<file path="config.mk">
export PLATFORM = ihp-sg13g2
export DESIGN_NAME = slice_write_sched
export DESIGN_NICKNAME = d
export VERILOG_FILES = /design/src/rtl/slice_write_sched.sv
export SDC_FILE = /design/constraint.sdc
export NUM_CORES = 1
export LEC_CHECK = 0
export ABC_AREA = 0
export BUFFER_PORTS_ARGS = -buffer_cell sg13g2_buf_2
export CORE_MARGIN = 22
export CORE_UTILIZATION = 54
export CTS_CLUSTER_DIAMETER = 120
export CTS_CLUSTER_SIZE = 8
export DETAILED_ROUTE_END_ITERATION = 12
export PLACE_DENSITY_LB_ADDON = 0.08
export SETUP_SLACK_MARGIN = 0.15
export SLEW_MARGIN = 20
export SYNTH_ARGS = -nofsm -noshare
export SYNTH_HDL_FRONTEND = slang
export SYNTH_SLANG_ARGS = --single-unit
</file>
<file path="constraint.sdc">
create_clock -name clk -period 1.3 [get_ports clk]
set_input_delay 0.26 -clock clk [delete_from_list [all_inputs] [get_ports clk]]
set_output_delay 0.26 -clock clk [all_outputs]
set_load 0.02 [all_outputs]
</file>
<file path="src/rtl/slice_write_sched.sv">
// Round-robin scheduler that serialises dynamic part-select writes from NREQ requesters
// (plus a full-word clear) into one packed word through a one-deep op register.
module slice_write_sched #(
    parameter int NREQ   = 3,
    parameter int WIDTH  = 8,
    parameter int LANE_W = 4,
    parameter int IDXW   = $clog2(WIDTH),
    parameter int LENW   = $clog2(LANE_W + 1)
) (
    input  logic                     clk,
    input  logic                     rst_n,
    input  logic [NREQ-1:0]          req_valid,
    output logic [NREQ-1:0]          req_ready,
    input  logic [NREQ*IDXW-1:0]     req_idx,
    input  logic [NREQ*LENW-1:0]     req_len,
    input  logic [NREQ*LANE_W-1:0]   req_data,
    input  logic                     clr_valid,
    output logic                     clr_ready,
    input  logic [WIDTH-1:0]         clr_value,
    input  logic                     freeze,
    output logic [WIDTH-1:0]         word_q,
    output logic                     commit_valid,
    output logic [$clog2(NREQ):0]    commit_src,
    output logic                     trunc_err
);
    localparam int SRCW = $clog2(NREQ) + 1;
    localparam int PTRW = (NREQ > 1) ? $clog2(NREQ) : 1;

    function automatic logic [LENW-1:0] clamp_len(input logic [LENW-1:0] l);
        return (l > LENW'(LANE_W)) ? LENW'(LANE_W) : l;
    endfunction

    logic [PTRW-1:0]   rr_q, rr_d, gnt;
    logic              gnt_any, grant_ok, accept;
    int                best_d, d;

    logic [IDXW-1:0]   idx_arr  [NREQ];
    logic [LENW-1:0]   len_arr  [NREQ];
    logic [LANE_W-1:0] data_arr [NREQ];

    logic              op_vld_q;
    logic              op_clr_q;
    logic [SRCW-1:0]   op_src_q;
    logic [IDXW-1:0]   op_idx_q;
    logic [LENW-1:0]   op_len_q;
    logic [WIDTH-1:0]  op_data_q;

    logic [LENW-1:0]         len_eff;
    logic [LANE_W-1:0]       lane_mask;
    logic [WIDTH+LANE_W-1:0] mask_ext, data_ext;
    logic [WIDTH-1:0]        word_d;
    logic                    trunc_d;

    always_comb begin
        for (int r = 0; r < NREQ; r++) begin
            idx_arr[r]  = req_idx[r*IDXW +: IDXW];
            len_arr[r]  = req_len[r*LENW +: LENW];
            data_arr[r] = req_data[r*LANE_W +: LANE_W];
        end
    end

    // Pick the valid requester with the smallest cyclic distance from rr_q.
    always_comb begin
        best_d  = NREQ;
        d       = 0;
        gnt     = '0;
        gnt_any = 1'b0;
        for (int r = 0; r < NREQ; r++) begin
            d = r - int'(rr_q);
            if (d < 0) d = d + NREQ;
            if (req_valid[r] && d < best_d) begin
                best_d  = d;
                gnt     = PTRW'(r);
                gnt_any = 1'b1;
            end
        end
    end

    always_comb begin
        clr_ready = rst_n && !freeze && clr_valid;
        grant_ok  = rst_n && !freeze && !clr_valid && gnt_any;
        accept    = clr_ready || grant_ok;
        for (int r = 0; r < NREQ; r++) begin
            req_ready[r] = grant_ok && (gnt == PTRW'(r));
        end
        rr_d = rr_q;
        if (grant_ok) begin
            rr_d = (gnt == PTRW'(NREQ - 1)) ? '0 : gnt + PTRW'(1);
        end
    end

    // Slice bits shifted past the top of the word land in mask_ext's upper part and flag truncation.
    always_comb begin
        len_eff = clamp_len(op_len_q);
        for (int i = 0; i < LANE_W; i++) begin
            lane_mask[i] = (LENW'(i) < len_eff);
        end
        mask_ext = {{WIDTH{1'b0}}, lane_mask} << op_idx_q;
        data_ext = {{WIDTH{1'b0}}, op_data_q[LANE_W-1:0] & lane_mask} << op_idx_q;
        if (op_clr_q) begin
            word_d  = op_data_q;
            trunc_d = 1'b0;
        end else begin
            word_d  = (word_q & ~mask_ext[WIDTH-1:0]) | data_ext[WIDTH-1:0];
            trunc_d = trunc_err | (|mask_ext[WIDTH+LANE_W-1:WIDTH]);
        end
    end

    always_ff @(posedge clk or negedge rst_n) begin
        if (!rst_n) begin
            rr_q         <= '0;
            op_vld_q     <= 1'b0;
            word_q       <= '0;
            commit_valid <= 1'b0;
            commit_src   <= '0;
            trunc_err    <= 1'b0;
        end else begin
            rr_q         <= rr_d;
            op_vld_q     <= accept;
            commit_valid <= op_vld_q;
            if (op_vld_q) begin
                word_q     <= word_d;
                trunc_err  <= trunc_d;
                commit_src <= op_src_q;
            end
        end
    end

    // Op payload is only meaningful while op_vld_q is set, so it needs no reset.
    always_ff @(posedge clk) begin
        if (accept) begin
            op_clr_q  <= clr_ready;
            op_src_q  <= clr_ready ? SRCW'(NREQ) : SRCW'(gnt);
            op_idx_q  <= clr_ready ? '0 : idx_arr[gnt];
            op_len_q  <= clr_ready ? '0 : len_arr[gnt];
            op_data_q <= clr_ready ? clr_value : WIDTH'(data_arr[gnt]);
        end
    end

endmodule

</file>
# Word level (Yosys, flattened, before mapping)
# Index checks and enable logic that the tools add are counted.
dict set report op_classes {
  addsub 7
  multipliers 0
  n_div 0
  order_cmp 12
  n_eq_ne 2
  shift 2
  muxes 24
  bitwise_logic 6
  n_reduce_logical 15
}
# op n
set op_table {}
lappend op_table {{$mux W32} 5}
lappend op_table {{$lt A32 B32 Y1} 2}
lappend op_table {{$lt A32 B3 Y1 const B} 1}
lappend op_table {{$mux W3} 5}
lappend op_table {{$add A3 B3 Y4 const B} 3}
lappend op_table {{$bmux W3 S2} 2}
lappend op_table {{$mux W4} 3}
lappend op_table {{$shl A4 B3 Y12} 1}
lappend op_table {{$logic_and A1 B1 Y1} 10}
lappend op_table {{$lt A3 B1 Y1 const B} 3}
lappend op_table {{$and A8 B8 Y8} 1}
lappend op_table {{$bmux W4 S2} 1}
lappend op_table {{$mux W8} 1}
lappend op_table {{$not A8 Y8} 1}
lappend op_table {{$or A8 B8 Y8} 1}
lappend op_table {{$shl A4 B3 Y8} 1}
lappend op_table {{$lt A1 B3 Y1 const A} 2}
lappend op_table {{$lt A2 B3 Y1 const A} 2}
lappend op_table {{$sub A1 B2 Y3 const A} 2}
lappend op_table {{$mux W1} 5}
lappend op_table {{$and A4 B4 Y4} 1}
lappend op_table {{$mux W2} 2}
lappend op_table {{$reduce_or A4 Y1} 1}
lappend op_table {{$ge A3 B3 Y1 const B} 1}
lappend op_table {{other kinds (10)} 11}
dict set report totals {
  ff_bits 34
  latchBits 0
  mem_bits_rw 0
  rom_bits 0
  input_bits 45
  output_inout_bits 17
  n_memories 0
}

# Logic depth before layout (Yosys ltp)
# Gate-level depths: netlist of run 1.
dict set report depth {
  word_depth 17
  mapped_depth 7
  mapped_depth_nobuf 5
}

# Worst setup path before layout of run 1
# Ideal clock, no wire load.
dict set report synth_timing {
  path_type {register -> output}
  from {register rr_q[1]}
  to {output port req_ready[2]}
  arrival_ns 0.800
  required_ns 1.040
  setup_slack_ns 0.240
  stages_incl_launch_ff 6
  path_buffers 1
  cell_sequence {dfrbpq_1 nand2b_1 a21o_1 a21o_1 buf_4 nor2_1}
}
dict set report synth_via {
  elab_chain_len 14
}
# element line_no
set synth_rtl {}
lappend synth_rtl {{start: declaration} 33} ;# logic [PTRW-1:0] rr_q, rr_d, gnt;
lappend synth_rtl {{start signal: assignment} 118} ;# rr_q <= rr_d;
lappend synth_rtl {{$sub A1 B2 Y3} 69} ;# d = r - int'(rr_q);
lappend synth_rtl {{$add A3 B3 Y4 or $lt A3 B1 Y1 (tied branches)} 70} ;# if (d < 0) d = d + NREQ;
lappend synth_rtl {{$mux W32} 70}
lappend synth_rtl {{$lt A32 B3 Y1} 71} ;# if (req_valid[r] && d < best_d) begin
lappend synth_rtl {{$logic_and A1 B1 Y1} 71}
lappend synth_rtl {{$mux W32} 71}
lappend synth_rtl {{$lt A32 B32 Y1} 71}
lappend synth_rtl {{$logic_and A1 B1 Y1} 71}
lappend synth_rtl {{$mux W32} 71}
lappend synth_rtl {{$lt A32 B32 Y1} 71}
lappend synth_rtl {{$logic_and A1 B1 Y1} 71}
lappend synth_rtl {{$mux W2 or $mux W1 (tied branches)} 71}
lappend synth_rtl {{$eq A2 B2 Y1 or $logic_and A1 B1 Y1 (tied branches)} {84, 81}}
lappend synth_rtl {{$logic_and A1 B1 Y1 (*)} 84} ;# req_ready[r] = grant_ok && (gnt == PTRW'(r));
lappend synth_rtl {{end: declaration} 13} ;# output logic [NREQ-1:0] req_ready,
# Mark *: on every way between the ends. The rest lies on a longest branch, timed or not.

# Final worst setup path of run 1
# Same ends and word-level chain as after synthesis.

==> impl_metrics.csv, run 1 <==
group,metric,value,unit
placed_design,io_buffers,60,
floorplanning,placementRows,21,
clock_tree,cts-root-buf,"buf_4",
pwr,power.internal,2170,uW
timing,rsz0062_at_grt,"yes",
critical_path,ff2ff_setup_slack,190,ps
layout,syn_to_final_growth,21.9,%
floorplanning,taps,0,
clock_tree,clkSinkCount,32,
global_route,grt_use_metal3,0.113,
layout,antenna_cells,0,
detailed_routing,drtAntennaViolNets,0,
logic_synthesis,postSynthCellCount,248,
global_route,grt_util_metal2,0.162,
critical_path,cp_max_fo,3,
logic_synthesis,yosysSeqAreaShare,0.415,
critical_path,cp-end-kind,"output port",
timing,clock_skew,2.88,ps
layout,finish.net_count,396,
timing,period_share,0.919,
detailed_routing,drc_errors,0,
timing,hold_viol_final,0,
floorplanning,fp.dieH,128,um
layout,num-fill-cells,347,
logic_synthesis,yosys.cell_types.count,30,
timing,fin_setup_tns,0,ps
clock_tree,tritoncts,"built",
pwr,power.density,622,nW/um2
clock_tree,cts_max_level,3,
floorplanning,die_area,16300,um2
logic_synthesis,synth-seq-cells,32,
floorplanning,io-pin-count,62,
run,maxCapViolCount,0,
detailed_routing,drt_iter0_drc,94,
global_route,gr-usage-metal4,0.00147,
layout,final_cell_area,4600,um2
floorplanning,die_w,128,um
pwr,p_clk_frac,0.158,
pwr,ir_worst_vdd,6.18,mV
layout,final_cell_mix,"67 x buf_2, 31 x dfrbpq_1, 27 x nand3_1, 24 x o21ai_1, 24 x buf_1",
logic_synthesis,syn_area_per_cell,15.2,um2
global_route,gr-usage-all-layers,0.0675,
timing,slew_viol_final,0,
detailed_routing,vias_per_cell,5.74,
placed_design,placed_area,4370,um2
detailed_routing,routed_wl,7700,um
status,run_status,"complete, no violations",
timing,tightest_slew,229,ps
global_route,grt_pass1_vias,2068,
global_route,grt-ovfl-total,0,
clock_tree,clock_path_buffers,2,
detailed_routing,dr.pass1.iters,4,
placed_design,gp_congestion,0.573,
floorplanning,core,6630,um2
global_route,antenna_found_initial,0,
timing,finalSetupViolCount,0,
hold_path,min_path_type,"in -> reg",
detailed_routing,vias,2005,
critical_path,timing.critical_path.mode_cell,"a21o_1",
critical_path,critPathArrivalTime,930,ps
critical_path,cpMaxStageDelayCell,"dfrbpq_1",
critical_path,cp_data_required_time,1040,ps
floorplanning,start_util,0.570,
timing,relSlewSlack,0.909,
timing,drv_fanout,0,
pwr,power.switching,695,uW
global_route,grt_pass1_wl,12100,um
critical_path,start_kind,"register",
critical_path,crit_type,"reg -> out",
layout,layout_commonest_cell,"buf_2",
global_route,grt-busiest-layer,"Metal2",
logic_synthesis,synthesis.area,3780,um2
pwr,p_comb_frac,0.256,
pwr,p_sw_frac,0.242,
pwr,power.leakage,0.150,uW
clock_tree,cts_buffers,9,
detailed_routing,wl_per_cell,22.0,um
timing,period_minus_slack,1190,ps
global_route,grt_max_degree,9,
clock_tree,clk_latency,210,ps
logic_synthesis,ys_warn_count,1,
pwr,sequentialPowerShare,0.586,
layout,drive_above_1_share,0.249,
critical_path,crit_chain,"nand2b_2 -> a21o_1 -> a21o_1 -> nor2_1 -> buf_2",
timing,max_freq,0.837,GHz
clock_tree,clkTransAtPathRegs,40,ps
placed_design,dpl.hpwl,6240,um
critical_path,slowest_delay,180,ps
[final cells by class]
| type | instances | area (um2) | share of cell area |
|---|---|---|---|
| clock buffer | 9 | 131 | 0.0284 |
| inverter | 20 | 109 | 0.0236 |
| multi-input combinational | 177 | 1850 | 0.401 |
| sequential | 32 | 1570 | 0.341 |
| tie | 18 | 131 | 0.0284 |
| timing repair buffer | 93 | 820 | 0.178 |
[metrics by stage]
stage                     worst slack [ps]  power (uW)  hold WS (ps)  utilization  std cells
after floorplan                        240        2180           192            -        264
after global placement                 161        2380           254        0.660        332
after detailed placement               137        2390           254        0.660        332
after CTS                              104        2860           223        0.687        347
after global routing                  39.4        3010           218        0.695        349
final                                  105        2870           236        0.695        349
[kinds of logic after synthesis]
kind of cell	count (synthesis)	synth area share
AND/OR/NAND/NOR	89	0.208
other	2	0.00384
buffers and inverters	37	0.0961
multiplexers	16	0.0769
flip-flops	32	0.415
AO/OA/AOI/OAI	72	0.200
[registers in the layout, indices dropped and copies added, names as in the netlist]
name,cells
commit_src,2
op_vld_q,1
op_len_q,3
op_src_q,2
word_q,8
rr_q,2
op_idx_q,3
commit_valid,1
op_data_q,8
trunc_err,1
op_clr_q,1
[what timing repair did]
item,4_1_cts,5_1_grt
gates resized for setup,2,9
hold buffers,0,0
setup buffers,6,2
endpoints found under the setup margin,4,14
pin swaps,4,5
[worst max-delay path: cells and delay by family, from the launching register on]
kind | cells | cell delay (ps)
flops | 1 | 180
compound gates | 2 | 260
buf+inv | 1 | 110
simple gates | 2 | 180
[routing by layer]
layer	part of all wire	wire [um]
Metal2	0.50	3860
Metal3	0.47	3600
Metal4	0.031	236
Metal5	0	0
[cells in the mapped netlist]
| cell | count | area (um2) |
|---|---|---|
| o21ai_1 | 24 | 218 |
| a21oi_2 | 1 | 14.5 |
| nand3_1 | 27 | 245 |
| buf_2 | 2 | 18.1 |
| mux2_1 | 16 | 290 |
| or3_1 | 1 | 12.7 |
| buf_1 | 5 | 36.3 |
| nor4_1 | 4 | 43.5 |
| buf_4 | 4 | 58.1 |
| tielo | 1 | 7.26 |
| tiehi | 1 | 7.26 |
| nand2b_1 | 8 | 72.6 |
| nor2_2 | 1 | 10.9 |
| or2_1 | 4 | 36.3 |
| buf_8 | 6 | 142 |
| and3_1 | 1 | 12.7 |
| nand2_1 | 14 | 102 |
| nand2b_2 | 1 | 14.5 |
| a21oi_1 | 16 | 145 |
| nor2_1 | 15 | 109 |
| a221oi_1 | 9 | 131 |
| a22oi_1 | 17 | 184 |
| nor3_1 | 7 | 63.5 |
| or2_2 | 1 | 10.9 |
| nor3_2 | 1 | 16.3 |
| a21o_1 | 5 | 63.5 |
| nor2b_1 | 2 | 18.1 |
| inv_1 | 20 | 109 |
| dfrbpq_1 | 32 | 1570 |
| and2_1 | 2 | 18.1 |
[power groups by stage]
stage / sequential (uW) / clock (uW) / combinational, uW
after detailed placement: 1690 / 0 / 695
after global placement: 1690 / 0 / 694
after floorplan: 1720 / 0 / 460
after global routing: 1700 / 503 / 813
final: 1680 / 452 / 734
after CTS: 1680 / 469 / 710
[final timing paths]
path / end / cells past startpoint / startpoint
min in group asynchronous: commit_src[0] / 2 / rst_n
max in group asynchronous: word_q[4] / 3 / rst_n
hold / removal: op_data_q[7] / 3 / clr_value[7]
setup / recovery: req_ready[2] / 5 / rr_q[1]
hold reg to reg: commit_valid / 0 / op_vld_q
setup reg to reg: op_data_q[0] / 7 / rr_q[1]
Power figures use the tool's default switching activity.
==> run 2: changes to the inputs <==
Settings changed: SETUP_SLACK_MARGIN 0.15 to 0.02.
==> impl_metrics.csv, run 2 (synthesis results as in run 1) <==
group,metric,value,unit
floorplanning,taps,0,
pwr,ir_worst_vdd,5.89,mV
detailed_routing,drc_errors,0,
layout,final_cell_area,4520,um2
clock_tree,cts-root-buf,"buf_4",
layout,syn_to_final_growth,19.6,%
pwr,power.density,627,nW/um2
detailed_routing,wl_per_cell,21.9,um
detailed_routing,drtAntennaViolNets,0,
timing,finalSetupViolCount,0,
layout,multi_input_area,1840,um2
layout,antenna_cells,0,
critical_path,cp-end-kind,"output port",
clock_tree,clkSinkCount,32,
placed_design,gp_congestion,0.573,
timing,period_minus_slack,1230,ps
pwr,sequentialPowerShare,0.592,
clock_tree,tritoncts,"built",
floorplanning,io-pin-count,62,
placed_design,io_buffers,60,
timing,relSlewSlack,0.907,
status,run_status,"complete, no violations",
timing,hold_ws,236,ps
detailed_routing,dr.pass1.iters,4,
detailed_routing,drt_iter0_drc,92,
global_route,grt_pass1_wl,11900,um
pwr,p_comb_frac,0.247,
critical_path,slowest_delay,200,ps
pwr,power,2840,uW
clock_tree,clkTransAtPathRegs,40,ps
critical_path,critPathArrivalTime,970,ps
placed_design,dpl.hpwl,6240,um
detailed_routing,routed_wl,7500,um
timing,drv_fanout,0,
pwr,power.leakage,0.153,uW
layout,top_regs,"op_data_q (8), word_q (8)",
timing,period_share,0.949,
critical_path,critPathLaunch,"rr_q[0]",
critical_path,cp_max_fo,5,
floorplanning,fp.dieH,128,um
hold_path,hold_path_depth,3,
floorplanning,die_area,16300,um2
clock_tree,cts_buffers,9,
global_route,grt_pass1_vias,2054,
placed_design,placed_area,4370,um2
global_route,grt_max_degree,9,
critical_path,r2r_start,"op_idx_q[0]",
hold_path,min_path_type,"in -> reg",
timing,max_freq,0.811,GHz
pwr,power.internal,2150,uW
layout,finish.net_count,389,
floorplanning,start_util,0.570,
global_route,grt-ovfl-total,0,
global_route,antenna_found_initial,0,
layout,final_cell_mix,"66 x buf_2, 32 x dfrbpq_1, 27 x nand3_1, 24 x o21ai_1",
hold_path,worstHoldStart,"clr_value[7]",
floorplanning,placementRows,21,
pwr,p_clk_frac,0.160,
pwr,p_sw_frac,0.242,
run,maxCapViolCount,0,
clock_tree,clock_path_buffers,2,
critical_path,crit_chain,"buf_1 -> nand2b_1 -> a21o_1 -> nor2_1 -> buf_2",
timing,clock_skew,3.26,ps
critical_path,reg2reg_depth,7,
detailed_routing,vias_per_cell,5.79,
layout,drive_above_1_share,0.237,
clock_tree,cts_max_level,3,
layout,num-fill-cells,357,
pwr,power.switching,688,uW
critical_path,start_kind,"register",
layout,layout_commonest_cell,"buf_2",
critical_path,cp_data_required_time,1040,ps
clock_tree,clk_latency,220,ps
critical_path,cpMaxStageDelayCell,"dfrbpq_1",
timing,slew_viol_final,0,
global_route,gr-usage-all-layers,0.0667,
floorplanning,die_w,128,um
timing,rsz0062_at_grt,"no",
timing,hold_viol_final,0,
detailed_routing,vias,1981,
timing,tightest_slew,234,ps
layout,seq_area,1570,um2
critical_path,crit_type,"reg -> out",
timing,fin_setup_tns,0,ps
floorplanning,core,6630,um2
run 2: layout make-up:
class	count	share of cell area
Tie cell	18	0.0289
Timing Repair Buffer	86	0.165
Multi-Input combinational cell	177	0.407
Inverter	20	0.0241
Clock buffer	9	0.0289
Sequential cell	32	0.347
run 2: per-stage QoR:
stage	std cells	util	worst slack, ps
6_report	342	0.682	66.6
5_1_grt	342	0.682	17.2
4_1_cts	341	0.680	43.8
3_5_place_dp	332	0.660	137
3_3_place_gp	332	0.660	161
2_1_floorplan	264	-	240
run 2: power by group through the flow:
stage	logic [uW]	clock network [uW]	registers [uW]
3_3_place_gp	694	0	1690
3_5_place_dp	695	0	1690
5_1_grt	779	503	1700
2_1_floorplan	460	0	1720
6_report	702	454	1680
4_1_cts	698	469	1680
run 2: timing repair:
item / CTS / global route
gates resized for setup: 0 / 2
hold buffers: 0 / 0
endpoints found under the setup margin: 0 / 3
setup buffers: 0 / 1
run 2: worst max-delay path: cells and delay by family, from the launching register on:
kind                   cells  cell delay, ps
flip-flops                 1             200
AND/OR/NAND/NOR            2             190
AO/OA/AOI/OAI              1             150
buffers and inverters      2             230
run 2: path summary, 6_finish.rpt:
path | endpoint | slack [ps]
setup / recovery | req_ready[2] | 70
min in group asynchronous | commit_src[1] | 500
hold / removal | op_data_q[7] | 240
setup reg to reg | word_q[7] | 130
max in group asynchronous | word_q[4] | 540
hold reg to reg | commit_valid | 260
run 2: routing by layer:
layer   global-route usage  wire length [um]  vias to the layer above
Metal1                   -                 -                     1083
Metal2               0.158              3710                      857
Metal3               0.113              3570                       39
Metal4             0.00147               221                        2
Metal5                   0                 4                        -
==> run 3: changes to the inputs <==
Settings changed: BUFFER_PORTS_ARGS -buffer_cell sg13g2_buf_2 to -buffer_cell sg13g2_buf_4.
==> impl_metrics.csv, run 3 (synthesis results as in run 1) <==
group,metric,value,unit
timing,finalSetupViolCount,0,
critical_path,r2r_end,"word_q[6]",
detailed_routing,wl_per_cell,23.5,um
global_route,grt_pass1_wl,12700,um
detailed_routing,drtAntennaViolNets,0,
critical_path,timing.critical_path.mode_cell,"a21o_1",
layout,drive_above_1_share,0.236,
floorplanning,die_w,128,um
critical_path,ff2ff_setup_slack,110,ps
global_route,grt_max_degree,9,
timing,max_freq,0.810,GHz
timing,tightest_slew,239,ps
timing,clock_skew,4.84,ps
global_route,grt_pass1_vias,2073,
clock_tree,cts_max_level,3,
hold_path,min_path_type,"in -> reg",
critical_path,path_delay_family,"compound AO/OA/AOI/OAI gates",
status,run_status,"complete, no violations",
placed_design,io_buffers,60,
clock_tree,tritoncts,"built",
clock_tree,cts-root-buf,"buf_4",
global_route,antenna_found_initial,0,
pwr,power.density,603,nW/um2
critical_path,start_kind,"register",
clock_tree,cts_buffers,9,
critical_path,cp-end-kind,"output port",
floorplanning,placementRows,21,
detailed_routing,drc_errors,0,
floorplanning,io-pin-count,62,
timing,period_share,0.949,
layout,antenna_cells,0,
timing,relSlewSlack,0.905,
global_route,gr-usage-all-layers,0.0711,
floorplanning,start_util,0.570,
pwr,power.leakage,0.140,uW
floorplanning,core,6630,um2
hold_path,hold_path_depth,3,
critical_path,reg2reg_depth,6,
hold_path,min_to,"op_data_q[7]",
clock_tree,hold_buffers,0,
critical_path,cpMaxStageDelayCell,"dfrbpq_2",
detailed_routing,vias_per_cell,5.81,
floorplanning,taps,0,
detailed_routing,vias,2015,
detailed_routing,drt_iter0_drc,93,
critical_path,cp_max_fo,5,
critical_path,cp_data_required_time,1040,ps
layout,syn_to_final_growth,29.4,%
timing,rsz0062_at_grt,"no",
layout,finish.net_count,394,
detailed_routing,dr.pass1.iters,4,
global_route,grt-ovfl-total,0,
critical_path,crit_type,"reg -> out",
timing,fin_setup_tns,0,ps
timing,period_minus_slack,1230,ps
layout,top_regs,"op_data_q (8), word_q (8)",
timing,drv_fanout,0,
critical_path,r2r_start,"op_idx_q[0]",
clock_tree,clk_latency,220,ps
critical_path,slowest_delay,210,ps
run,maxCapViolCount,0,
layout,layout_commonest_cell,"buf_4",
critical_path,critPathArrivalTime,970,ps
critical_path,critPathBufInv,1,
detailed_routing,routed_wl,8140,um
pwr,ir_worst_vdd,2.88,mV
layout,final_cell_mix,"70 x buf_4, 31 x dfrbpq_1, 27 x nand3_1, 25 x buf_1, 24 x o21ai_1",
clock_tree,clkTransAtPathRegs,40,ps
timing,hold_viol_final,0,
placed_design,dpl.hpwl,6710,um
floorplanning,die_area,16300,um2
hold_path,worstHoldStart,"clr_value[7]",
timing,slew_viol_final,0,
layout,final_util,0.737,
clock_tree,clock_path_buffers,2,
placed_design,gp_congestion,0.564,
floorplanning,fp.dieH,128,um
critical_path,crit_chain,"nand2b_1 -> a21o_1 -> a21o_1 -> nor2_1 -> buf_4",
clock_tree,clkSinkCount,32,
run 3: cell types whose count changed in the layout (fill, tap and decap cells not counted):
cell / delta
dfrbpq_2: +1
buf_4: +61
nand2_1: -1
nand2_2: +1
buf_1: +5
nand2b_1: +1
buf_2: -61
dfrbpq_1: -1
nand2b_2: -1
run 3: how the worst max path moves through the flow:
stage | cells past startpoint | from | slack (ps) | end
6_report | 5 | rr_q[0] | 70 | req_ready[2]
2_1_floorplan | 5 | rr_q[1] | 240 | req_ready[2]
4_1_cts | 6 | rr_q[0] | 6 | req_ready[0]
5_1_grt | 5 | rr_q[0] | 20 | req_ready[2]
3_5_place_dp | 7 | req_valid[1] | 120 | op_data_q[6]
3_3_place_gp | 6 | rr_q[0] | 130 | op_data_q[2]
run 3: final cells by class:
cell class / count / area, um2
Sequential cell: 32 / 1570
Fill cell: 329 / 1740
Clock buffer: 9 / 131
Tie cell: 18 / 131
Multi-Input combinational cell: 177 / 1840
Timing Repair Buffer: 91 / 1110
Inverter: 20 / 109
run 3: layer usage:
metal,wire length (um),global-route usage,vias up
Metal5,11,0,-
Metal4,273,0.00294,2
Metal3,3560,0.109,47
Metal2,4300,0.182,877
Metal1,-,-,1089
run 3: per-stage QoR:
step / instances / power (uW) / hold WS (ps) / setup WS (ps) / cell area, um2
2_1_floorplan: 264 / 2180 / 192 / 240 / 3890
3_3_place_gp: 333 / 2450 / 274 / 128 / 4710
3_5_place_dp: 333 / 2480 / 280 / 121 / 4710
4_1_cts: 344 / 2950 / 223 / 6.12 / 4850
5_1_grt: 347 / 3090 / 220 / 19.3 / 4890
6_report: 347 / 2950 / 235 / 66.2 / 4890
run 3: power breakdown:
part	total, uW	switching (uW)	internal (uW)
combinational	800	400	400
clock	457	205	252
sequential	1690	110	1580
run 3: tightest hold or removal path, delay by kind of cell:
kind | cells | cell delay, ps
compound gates | 1 | 70
buf+inv | 2 | 90
run 3: repair_timing:
item	in CTS	in global routing
resized for setup	1	4
setup buffers	2	3
endpoints found under the setup margin	1	7
pin swaps	0	2
hold endpoints to repair	0	0
